`config.mk`:
```
export PLATFORM = asap7
export DESIGN_NAME = reg_rr_arbiter
export DESIGN_NICKNAME = d
export VERILOG_FILES = /design/src/rtl/reg_rr_arbiter.sv
export SDC_FILE = /design/constraint.sdc
export NUM_CORES = 1
export LEC_CHECK = 0
export BUFFER_PORTS_ARGS = -buffer_cell BUFx2_ASAP7_75t_R
export CAP_MARGIN = 25
export CELL_PAD_IN_SITES_DETAIL_PLACEMENT = 1
export CELL_PAD_IN_SITES_GLOBAL_PLACEMENT = 1
export CORE_ASPECT_RATIO = 0.6
export CORE_UTILIZATION = 38
export CORNER = TC
export CTS_CLUSTER_SIZE = 28
export DETAILED_ROUTE_END_ITERATION = 8
export GPL_ROUTABILITY_DRIVEN = 0
export PLACE_DENSITY_LB_ADDON = 0.12
export SETUP_SLACK_MARGIN = 40.0
export SYNTH_ARGS = -nofsm -noshare
export SYNTH_HDL_FRONTEND = slang
export SYNTH_SLANG_ARGS = --single-unit
```
`constraint.sdc`:
```
# times in ps, capacitances in fF
create_clock -name sys_clk -period 310 [get_ports sys_clk]
set_input_delay 46.5 -clock sys_clk [delete_from_list [all_inputs] [get_ports sys_clk]]
set_output_delay 46.5 -clock sys_clk [all_outputs]
set_load 2 [all_outputs]
```
`src/rtl/reg_rr_arbiter.sv`:
```
// Round-robin arbiter that owns one shared data register,
// with per-owner burst lock and a bounded lock duration.
module reg_rr_arbiter #(
  parameter int DATA_W   = 8,
  parameter int MAX_LOCK = 16
) (
  input  logic                sys_clk,
  input  logic                sys_rst_n,
  input  logic [3:0]          req,
  input  logic [3:0]          hold,
  input  logic [4*DATA_W-1:0] wr_data,
  output logic [3:0]          grant,
  output logic [3:0]          ack,
  output logic [DATA_W-1:0]   Q,
  output logic [1:0]          owner,
  output logic                busy,
  output logic                timeout
);

  typedef enum logic [1:0] {
    IDLE = 2'd0,
    XFER = 2'd1,
    LOCK = 2'd2
  } state_t;

  localparam logic [7:0] CntLast = 8'(MAX_LOCK - 1);

  state_t              state_q;
  logic [3:0]          grant_q;
  logic [3:0]          ack_q;
  logic [DATA_W-1:0]   q_q;
  logic [1:0]          owner_q;
  logic [1:0]          ptr_q;
  logic [7:0]          cnt_q;
  logic                timeout_q;

  logic [1:0]          win_d;
  logic                win_vld_d;
  logic [DATA_W-1:0]   lane_d;
  logic                own_req_d;
  logic                own_hold_d;
  logic [1:0]          nxt_ptr_d;

  // First requester at or after ptr, wrapping modulo 4.
  always_comb begin
    win_d     = ptr_q;
    win_vld_d = 1'b0;
    for (int k = 0; k < 4; k++) begin
      if (!win_vld_d && req[ptr_q + 2'(k)]) begin
        win_d     = ptr_q + 2'(k);
        win_vld_d = 1'b1;
      end
    end
  end

  // Owner-side view of the inputs.
  always_comb begin
    lane_d     = wr_data[owner_q*DATA_W +: DATA_W];
    own_req_d  = req[owner_q];
    own_hold_d = hold[owner_q];
    nxt_ptr_d  = owner_q + 2'd1;
  end

  // Ownership FSM with registered grant/ack/Q/timeout.
  always_ff @(posedge sys_clk or negedge sys_rst_n) begin
    if (!sys_rst_n) begin
      state_q   <= IDLE;
      grant_q   <= '0;
      ack_q     <= '0;
      q_q       <= '0;
      owner_q   <= '0;
      ptr_q     <= '0;
      cnt_q     <= '0;
      timeout_q <= 1'b0;
    end else begin
      ack_q     <= '0;
      timeout_q <= 1'b0;
      unique case (state_q)
        IDLE: begin
          if (win_vld_d) begin
            grant_q <= 4'b0001 << win_d;
            owner_q <= win_d;
            state_q <= XFER;
          end
        end
        XFER: begin
          if (own_req_d) begin
            q_q   <= lane_d;
            ack_q <= 4'b0001 << owner_q;
          end
          if (own_req_d && own_hold_d) begin
            state_q <= LOCK;
            cnt_q   <= '0;
          end else begin
            grant_q <= '0;
            ptr_q   <= nxt_ptr_d;
            state_q <= IDLE;
          end
        end
        LOCK: begin
          if (!own_hold_d) begin
            grant_q <= '0;
            ptr_q   <= nxt_ptr_d;
            state_q <= IDLE;
          end else begin
            if (own_req_d) begin
              q_q   <= lane_d;
              ack_q <= 4'b0001 << owner_q;
            end
            if (cnt_q == CntLast) begin
              timeout_q <= 1'b1;
              grant_q   <= '0;
              ptr_q     <= nxt_ptr_d;
              state_q   <= IDLE;
            end else begin
              cnt_q <= cnt_q + 8'd1;
            end
          end
        end
        default: state_q <= IDLE;
      endcase
    end
  end

  assign grant   = grant_q;
  assign ack     = ack_q;
  assign Q       = q_q;
  assign owner   = owner_q;
  assign busy    = (state_q != IDLE);
  assign timeout = timeout_q;

endmodule

```
# Yosys cells after proc, flatten, opt, wreduce, memory -nomap -nowiden
# Index checks and enable logic that the tools add are counted.
# classes
eq_ne	9
n_mux	46
reduce_logical	17
shifts	3
n_lt_le_gt_ge	5
n_addsub	5
# op_table
op	n
8-bit two-way mux	5
8-bit case mux with 2 select lines	2
32-bit by 6-bit indexed part select with 8-bit output	1
4-bit two-way mux	6
2-bit two-way mux	10
2-bit by 3-bit < comparator with 1-bit output, second input constant	5
1-bit two-way mux	13
1-bit binary-select mux with 2-bit select	6
4-bit case mux with 3 select lines	1
2-bit inequality test, second input constant	5
8-bit by 1-bit adder with 8-bit output, second input constant	1
8-bit by 4-bit equality test with 1-bit output, second input constant	1
4-bit case mux with 2 select lines	1
4-bit AND reduction	2
1-bit by 2-bit << shifter with 4-bit output, first input constant	2
2-bit case mux with 3 select lines	1
2-bit AND reduction	3
2-bit by 1-bit adder with 2-bit output, second input constant	2
2-bit adder, second input constant	2
1-bit logical AND	4
2-bit case mux with 2 select lines	1
2-bit nonzero test	2
1-bit logical NOT	3
3-bit inequality test, second input constant	1
5 further kinds	5
# word_totals
input_bits	42
word_cells	93
reg_bits	31

# Depth between registers and ports, before layout
# Gate-level depths: netlist of the first run.
# depth
depth_word	15
depth_mapped	8

# Worst setup path after synthesis of the first run
# No wires, ideal clock.
# synth_timing
kind	register to register
from	register cnt_q[0]
to	register cnt_q[7]
arrival_ps	295.1
path_stages_with_launch	7
path_buffers	0
setup_time_ps	20.1
required_ps	289.9
synth_period_minus_slack_ps	315.2
slack_ps	-5.2
path_cell_list	DFFASRHQNx1 > OR4x2 > OR3x1 > AO222x2 > NAND2x2 > OR3x1 > AND3x2
# synth_between
elab_chain_cells	4
# synth_rtl
item	line	source
start: declaration	34	logic [7:0] cnt_q;
start signal: assignment	116	cnt_q <= cnt_q + 8'd1;
8-bit by 1-bit adder with 8-bit output	116	
8-bit two-way mux	110	if (cnt_q == CntLast) begin
8-bit two-way mux	101	if (!own_hold_d) begin
8-bit case mux with 2 select lines	78	unique case (state_q)
# Several ways; a longest one is shown, not always the timed one. The select of a mux whose other input is x is not followed.
# A chain may end at the register's enable or synchronous reset.

# Worst setup path in the final report of the first run
# layout_timing
from	register cnt_q[3]
to	register cnt_q[7]
# Same word-level chain as after synthesis.

==> qor.yml, run 1 <==
setup_path:
  rrSetupSlack_ps: 13
  cp.depth: 6
  r2r-start: "cnt_q[3]"
  worst-r2r-cell-count: 6
  cp_max_fo: 5
  crit_arrival_ps: 336
  critical-path-max-stage-delay_ps: 63
  cp_common_cell: "OR3x1"
  startpoint_type: "register"
  worstSetupPathType: "register to register"
  crit_chain: "OR4x2, OR3x1, AO222x2, NAND2x2, OR3x1, AND3x2"
  required_ps: 349
  worstSetupEndpointType: "register"
  r2r-end: "cnt_q[7]"
  crit_buf_inv: 0
  crit_family: "simple AND/OR/NAND/NOR gates"
  cp_slowest_cell: "DFFASRHQNx1"
  cp-endpoint: "cnt_q[7]"
  cp-startpoint: "cnt_q[3]"
cts:
  hold_buffers: 0
  clk_pin_slew_ps: 21
  insertion_delay_ps: 55
  cts_tree: "done"
  cts.htree.levels: 2
  clockRootBuffer: "BUFx4"
  cts_buffers: 5
  clock_path_buffers: 2
  clock-sinks: 31
sta:
  skew_ps: 2.96
  fmax_mhz: 3360
  setup_viol: 0
  rsz0062_at_grt: "yes"
  fin_ws_ps: 12.7
  worstMarginPinSlew_ps: 147
  period_minus_slack_ps: 297
  hold_viol: 0
  period_share_pct: 95.9
  slew_violations: 0
  max-slew-margin-rel_pct: 54.1
synthesis:
  seq_area_frac_synth_pct: 37.7
  synth_comb_area_leader: "compound AO/OA/AOI/OAI gates"
  ys_async_sr_fraction_pct: 100
  synthXorXnorAreaFrac_pct: 2.15
  synth.avg_cell_area_um2: 0.127
  synth_adder_area_share_pct: 0
  synthFlopType: "DFFASRHQNx1"
  netlist_instances: 246
  synth.distinct_cells: 32
  yosysWarningCount: 1
  synth_seq_cells: 31
  synthSimpleGateAreaFrac_pct: 23.4
  syn_area_um2: 31.2
  synth_compound_area_share_pct: 26.6
die:
  core_area_um2: 78.4
  io_pins: 62
  rows: 25
  initial_utilization_pct: 39.8
  die_y_um: 9.01
  die_w_um: 13.7
  die_area_um2: 123
placement:
  placedInstanceArea_um2: 39.1
  placedCellCount: 391
  dp_slack_ps: 12.4
  portBuffers: 61
  post-dp-hpwl_um: 603
grt:
  grt_pass1_wl_um: 1300
  grt.overflow.total: 0
  grt_max_degree: 32
  grtUsageTotal_pct: 8.54
  grt_pass1_vias: 2595
outcome:
  status: "completed"
power:
  p_leak_uw: 0.0325
  p_seq_share_pct: 23.0
  switchingPower_uw: 400
  pwr-share-comb_pct: 66.5
  clkPwrFrac_pct: 10.5
  internal-power_uw: 545
  powerDensity_nw_per_um2: 22300
  p_total_uw: 945
  p_sw_share_pct: 42.3
  vdd_ir_drop_max_mv: 4.84
flow_run:
  cap_violations: 0
layout:
  stdcell_area_um2: 42.4
  layout-drive-gt1-share_pct: 46.1
  final_nets: 412
  stdcell_count: 421
  antenna_cells: 0
  final_util_pct: 54.1
  area_delta_synth_final_pct: 36.0
routing:
  drc_errors: 0
  drt_wl_total_um: 814
  wl_per_cell_um: 1.93
  vias_per_cell: 6.44
  dr.pass1.iters: 3
  num_vias: 2710
  drtAntennaViolNets: 0
  drtIter0Drc: 94
min_path:
  hp-class: "input pin to async pin"
## registers in the layout, indices dropped and copies added, names as in the netlist
register,count
Q,8
ack,4
cnt_q,8
grant,4
owner,2
ptr_q,2
state_q,2
timeout,1
## power groups by stage
stage	registers, µW	logic [µW]	clock network (µW)
2_1_floorplan	218	462	0
4_1_cts	217	608	101
6_report	217	629	99.2
3_3_place_gp	218	556	0
5_1_grt	220	658	105
3_5_place_dp	219	559	0
## cell families (layout without fill, tap and decap cells)
family	Yosys count	count (layout)
AO/OA/AOI/OAI	72	72
XOR/XNOR	4	4
buffers and inverters	60	154
flip-flops	31	31
other	1	31
AND/OR/NAND/NOR	78	79
## synthesized netlist by cell type (2+ instances only)
cell / n / area [µm²]
OR3x1: 7 / 0.612
BUFx3: 2 / 0.175
AND2x2: 9 / 0.787
AO222x2: 2 / 0.350
AO21x1: 9 / 0.787
OR4x2: 2 / 0.233
OR2x2: 2 / 0.175
AOI211x1: 2 / 0.350
AO22x1: 3 / 0.394
OA21x2: 19 / 1.94
INVx1: 46 / 2.01
BUFx2: 11 / 0.802
DFFASRHQNx1: 31 / 11.8
NAND2x1: 29 / 2.54
NOR3x1: 3 / 0.481
NOR2x1: 11 / 0.962
OA211x2: 18 / 2.10
XOR2x2: 2 / 0.321
AND3x1: 10 / 0.875
OAI21x1: 12 / 1.40
AOI21x1: 5 / 0.583
## worst min-delay path by stage
stage               end  depth (start not counted)       from  slack (ps)
5_1_grt            Q[6]                          1  sys_rst_n           9
3_5_place_dp   grant[1]                          3   grant[1]          71
2_1_floorplan      Q[0]                          0  sys_rst_n          25
3_3_place_gp   grant[1]                          3   grant[1]          70
6_report           Q[6]                          1  sys_rst_n           8
4_1_cts            Q[6]                          1  sys_rst_n          11
## per-stage QoR
stage	hold WS [ps]	setup TNS (ps)
after floorplan	25.3	-9.28
after global placement	70.3	0
after detailed placement	70.6	0
after CTS	11.0	0
after global routing	8.84	0
final	7.84	0
## per-layer routing
layer / GRT usage [%] / vias to the layer above / wire length [µm]
M1: - / 1027 / -
M2: 21.3 / 1497 / 359
M3: 14.2 / 135 / 341
M4: 3.19 / 51 / 72
M5: 3.31 / 0 / 41
M6: 0 / 0 / 0
M7: 0 / - / 0
## what timing repair did
action | in CTS | in global routing
resized for setup | 6 | 6
pin swaps | 4 | 3
setup buffers | 11 | 7
endpoints found under the hold margin | 0 | 0
endpoints found under the setup margin | 25 | 26
cloned | 4 | 0
## cell type report
cell class,instances,area [µm²]
clock inverters,1,0.0729
multi-input cells,155,16.6
clock buffers,7,0.889
inverters,46,2.06
flip-flops and latches,31,11.8
repair buffers,100,8.19
well taps,50,1.46
fillers,620,36.0
tie cells,31,1.36
## placed cells by master (no fill, tap or decap), drive strengths merged, types with 5 or more instances in the layout
master | netlist | routed
NAND2 | 30 | 31
DFFASRHQN | 31 | 31
BUF | 14 | 107
NOR2 | 11 | 11
OA211 | 18 | 18
AOI21 | 5 | 5
AND3 | 11 | 11
OR3 | 7 | 7
INV | 46 | 47
OAI21 | 12 | 12
AND2 | 9 | 9
AO21 | 9 | 9
OA21 | 19 | 19
TIEHI | 1 | 31
(Power assumes the default switching activity.)
==> run 2: changes to the inputs <==
- CORE_ASPECT_RATIO: 0.6 -> 0.75
==> qor.yml, run 2 (synthesized netlist as in run 1, its figures left out) <==
cts:
  insertion_delay_ps: 51  # -4 ps
  clock_path_buffers: 2  # unchanged
  cts_buffers: 5  # unchanged
  cts.htree.levels: 2  # unchanged
  clockRootBuffer: "BUFx2"
  hold_buffers: 0  # unchanged
  cts_tree: "done"
  clock-sinks: 31  # unchanged
  clk_pin_slew_ps: 30  # +9 ps
routing:
  wl_per_cell_um: 1.78  # -7.8%
  vias_per_cell: 5.99  # -7.0%
  num_vias: 2526  # -6.8%
  drtAntennaViolNets: 0  # unchanged
  drt_wl_total_um: 752  # -7.6%
  drtIter0Drc: 74  # -21%
  dr.pass1.iters: 3  # unchanged
  drc_errors: 0  # unchanged
die:
  die_w_um: 12.5  # -9.0%
  rows: 28  # +12%
  initial_utilization_pct: 39.5  # -0.21 points
  core_area_um2: 78.8  # +0.54%
  die_area_um2: 123  # -0.66%
  die_y_um: 9.84  # +9.2%
  io_pins: 62  # unchanged
layout:
  final_cell_mix: "66 x BUFx2, 44 x INVx1, 31 x DFFASRHQNx1, 31 x TIEHIx1, 29 x NAND2x1"
  stdcell_count: 422  # +0.24%
  final_nets: 408  # -0.97%
  area_delta_synth_final_pct: 35.2
  layout-drive-gt1-share_pct: 45.6  # -0.46 points
  final_util_pct: 53.5  # -0.62 points
  antenna_cells: 0  # unchanged
  stdcell_area_um2: 42.1  # -0.62%
  fillers: 613  # -1.1%
  regArea_um2: 11.8  # unchanged
  final_common_cell: "BUFx2"
  multiInputGateArea_um2: 16.6  # -0.26%
setup_path:
  cp-startpoint: "owner[1]"
  worst-r2r-cell-count: 6  # unchanged
  worstSetupPathType: "register to register"
  startpoint_type: "register"
  r2r-start: "owner[1]"
  crit_arrival_ps: 331  # -5 ps
  worstSetupEndpointType: "register"
  cp_max_fo: 5  # unchanged
  required_ps: 344  # -5 ps
sta:
  max-slew-margin-rel_pct: 56.2  # +2.1 points
  skew_ps: 4.63  # +1.68 ps
  slew_violations: 0  # unchanged
  period_minus_slack_ps: 297  # +0.160 ps
  worstMarginPinSlew_ps: 140  # -6.84 ps
  fmax_mhz: 3360  # about the same
  setup_viol: 0  # unchanged
  hold_viol: 0  # unchanged
  fin_tns_setup_ps: 0  # unchanged
  rsz0062_at_grt: "yes"
  period_share_pct: 96.0  # about the same
grt:
  use_m3_pct: 13.7  # -0.52 points
  m2_usage_pct: 18.1  # -3.2 points
  grt.overflow.total: 0  # unchanged
  grt_pass1_vias: 2573  # -0.85%
  grtUsageTotal_pct: 7.68  # -0.86 points
  grt_pass1_wl_um: 1190  # -8.3%
  top_usage_layer: "M2"
  grt_max_degree: 32  # unchanged
  grt_use_m4_pct: 2.92  # -0.27 points
placement:
  portBuffers: 61  # unchanged
  placedCellCount: 395  # +1.0%
  post-dp-hpwl_um: 570  # -5.6%
  placedInstanceArea_um2: 39.0  # -0.15%
outcome:
  status: "completed"
power:
  p_leak_uw: 0.0318  # -2.2%
  powerDensity_nw_per_um2: 21900  # -1.8%
  vdd_ir_drop_max_mv: 5.48  # +13%
min_path:
  hp-class: "input pin to async pin"
flow_run:
  cap_violations: 0  # unchanged
==> run 2: routing by layer <==
layer / share of wire (%) / wire [µm]
M2: 40 / 302
M3: 45 / 335
M4: 9.3 / 70
M5: 5.9 / 44
M6: 0 / 0
M7: 0 / 0
==> run 2: what timing repair did <==
action / CTS / global route
setup buffers: 9 / 6
setup endpoints to repair: 25 / 26
hold endpoints to repair: 0 / 0
pin swaps: 7 / 7
gates resized for setup: 8 / 12
cloned: 3 / 2
==> run 2: final timing paths <==
kind                            endpoint  slack, ps
worst max register to register  cnt_q[3]         13
worst min register to register  grant[1]         68
min in group sys_clk              ack[0]         43
max in group asynchronous       cnt_q[7]        262
worst max-delay path            cnt_q[3]         13
worst min-delay path                Q[0]         12
==> run 2: per-stage QoR <==
stage | hold slack [ps] | total power [µW] | setup slack (ps)
finish | 11.9 | 922 | 12.6
global route | 12.7 | 962 | 7.02
CTS | 15.3 | 888 | 12.2
detailed placement | 72.2 | 765 | 10.5
global placement | 69.9 | 760 | 13.9
floorplan | 25.3 | 681 | -4.21
==> run 2: layout make-up <==
type,instances,share of cell area [%]
Tap cell,56,3.88
Tie cell,31,3.22
Inverter,46,4.85
Sequential cell,31,27.9
Timing Repair Buffer,96,19.1
Clock buffer,7,1.77
Multi-Input combinational cell,155,39.3
==> run 2: critical path, stage by stage (launching register included) <==
cell and delay, ps:
DFFASRHQNx1 80, BUFx3 30, OR3x1 29, OA222x2 35, OR5x2 51, XOR2x2 36
AND2x2 19
==> run 2: where the power goes <==
group / internal (µW) / switching, µW
Sequential: 180 / 34.0
Combinational: 315 / 312
Clock: 40.6 / 40.0
Total: 536 / 386
==> run 3: changes to the inputs <==
- clock period: 310 -> 245 ps (I/O delays scaled with it)
==> qor.yml, run 3 (synthesized netlist as in run 1, its figures left out) <==
routing:
  routed-wl-m4_um: 54  # -23%
  dr.pass1.iters: 3  # unchanged
  m3WireLength_um: 380  # +13%
  drtAntennaViolNets: 0  # unchanged
  num_vias: 2738  # +8.4%
  drt_wl_total_um: 779  # +3.6%
  drtIter0Drc: 30  # -59%
  wl_per_cell_um: 1.76  # -1.3%
  m2_length_um: 304  # +0.66%
  vias_per_cell: 6.18  # +3.3%
  drc_errors: 0  # unchanged
sta:
  max-slew-margin-rel_pct: 54.3  # -1.9 points
  rsz0062_at_grt: "yes"
  setup_viol: 28  # +28
  hold_viol: 0  # unchanged
  skew_ps: 3.88  # -0.755 ps
  fin_ws_ps: -52.8  # -65.4 ps
  fmax_mhz: 3360  # -0.13%
  period_share_pct: 122  # +26 points
  whs_ps: 1.71  # -10.2 ps
  worstMarginPinSlew_ps: 146  # +6.14 ps
  period_minus_slack_ps: 298  # +0.386 ps
  slew_violations: 0  # unchanged
min_path:
  hp-class: "input pin to async pin"
die:
  die_y_um: 9.84  # unchanged
  rows: 28  # unchanged
  die_area_um2: 123  # unchanged
  core_area_um2: 78.8  # unchanged
  die_w_um: 12.5  # unchanged
  initial_utilization_pct: 39.5  # unchanged
  io_pins: 62  # unchanged
setup_path:
  worstSetupPathType: "register to register"
  worst-r2r-cell-count: 6  # unchanged
  crit_buf_inv: 0  # -1
  startpoint_type: "register"
  r2r-start: "cnt_q[3]"
  cp_common_cell: "OR3x1"
  worstSetupEndpointType: "register"
  rrSetupSlack_ps: -53  # -65 ps
  crit_arrival_ps: 333  # +2 ps
  cp.depth: 6  # unchanged
  cp_max_fo: 5  # unchanged
  crit_family: "simple AND/OR/NAND/NOR gates"
  critical-path-max-stage-delay_ps: 67  # -13 ps
  cp_slowest_cell: "DFFASRHQNx1"
  required_ps: 281  # -63 ps
  cp-startpoint: "cnt_q[3]"
  crit_chain: "OR4x2, OR3x1, AO222x2, NAND2x2, OR3x1, AND3x2"
layout:
  area_delta_synth_final_pct: 43.1
  antenna_cells: 0  # unchanged
  multiInputGateArea_um2: 17.0  # +2.7%
  layout-drive-gt1-share_pct: 50.4  # +4.8 points
  regArea_um2: 11.8  # unchanged
  final_common_cell: "BUFx2"
  final_nets: 428  # +4.9%
  final_util_pct: 56.6  # +3.1 points
  fillers: 621  # +1.3%
  final_cell_mix: "64 x BUFx2, 46 x BUFx3, 42 x INVx1"
placement:
  post-dp-hpwl_um: 587  # +3.0%
  dp_slack_ps: -52.6  # -63.1 ps
  portBuffers: 61  # unchanged
cts:
  cts_buffers: 5  # unchanged
  hold_buffers: 0  # unchanged
  clk_pin_slew_ps: 29  # about the same
  cts.htree.levels: 2  # unchanged
  clockRootBuffer: "BUFx2"
  clock_path_buffers: 2  # unchanged
  cts_tree: "done"
  clock-sinks: 31  # unchanged
  insertion_delay_ps: 51  # about the same
grt:
  grt_pass1_wl_um: 1250  # +4.6%
  grt.overflow.total: 0  # unchanged
  grtUsageTotal_pct: 7.97  # +0.28 points
  grt_pass1_vias: 2730  # +6.1%
  grt_max_degree: 32  # unchanged
flow_run:
  cap_violations: 0  # unchanged
outcome:
  violations: "negative setup slack"
  status: "finished with violations"
power:
  p_leak_uw: 0.0350  # +10%
  vdd_ir_drop_max_mv: 9.01  # +64%
  powerDensity_nw_per_um2: 28200  # +29%
run 3: cell types whose count changed in the layout (fill, tap and decap cells not counted), moves of 2 or more:
cell	change
BUFx2	-2
BUFx3	+20
BUFx6f	+2
INVx1	-2
NAND2x1	-3
NAND2x2	+3
NOR2x1	-2
NOR2x2	+2
run 3: worst paths after layout:
check | to
worst max-delay path | cnt_q[7]
worst min-delay path | Q[6]
worst max register to register | cnt_q[7]
worst min register to register | Q[3]
max in group asynchronous | ack[0]
min in group sys_clk | ack[0]
run 3: routing by layer:
layer,part of all wire [%],global-route usage [%],vias to the layer above
M1,-,-,1061
M2,39,18.1,1485
M3,49,15.4,143
M4,6.9,2.32,49
M5,5.1,3.22,0
M6,0,0,0
M7,0,0,-
run 3: area by class of cell:
type,instances,area share (%)
clock buffer,8,1.77
inverter,46,4.67
multi-input combinational,155,38.1
sequential,31,26.3
tap,56,3.66
tie,31,3.04
timing repair buffer,116,22.4
run 3: per-stage QoR:
stage | cell area, µm² | power (µW) | instances | TNS, ps
final | 44.6 | 1260 | 443 | -1104
after global routing | 44.6 | 1310 | 443 | -1276
after CTS | 43.9 | 1220 | 440 | -973
after detailed placement | 41.2 | 1040 | 418 | -840
after global placement | 41.2 | 1030 | 418 | -758
after floorplan | 33.1 | 871 | 276 | -1091
run 3: report_power, final:
group	switching [µW]	internal, µW	total [µW]
clock	51.0	51.8	103
combinational	430	456	887
sequential	39.5	228	267
run 3: timing repair:
action                     CTS  global route
setup endpoints to repair   33            33
pin swaps                   10            13
resized for setup           16             7
setup buffers               12             3
gates cloned                 2             0
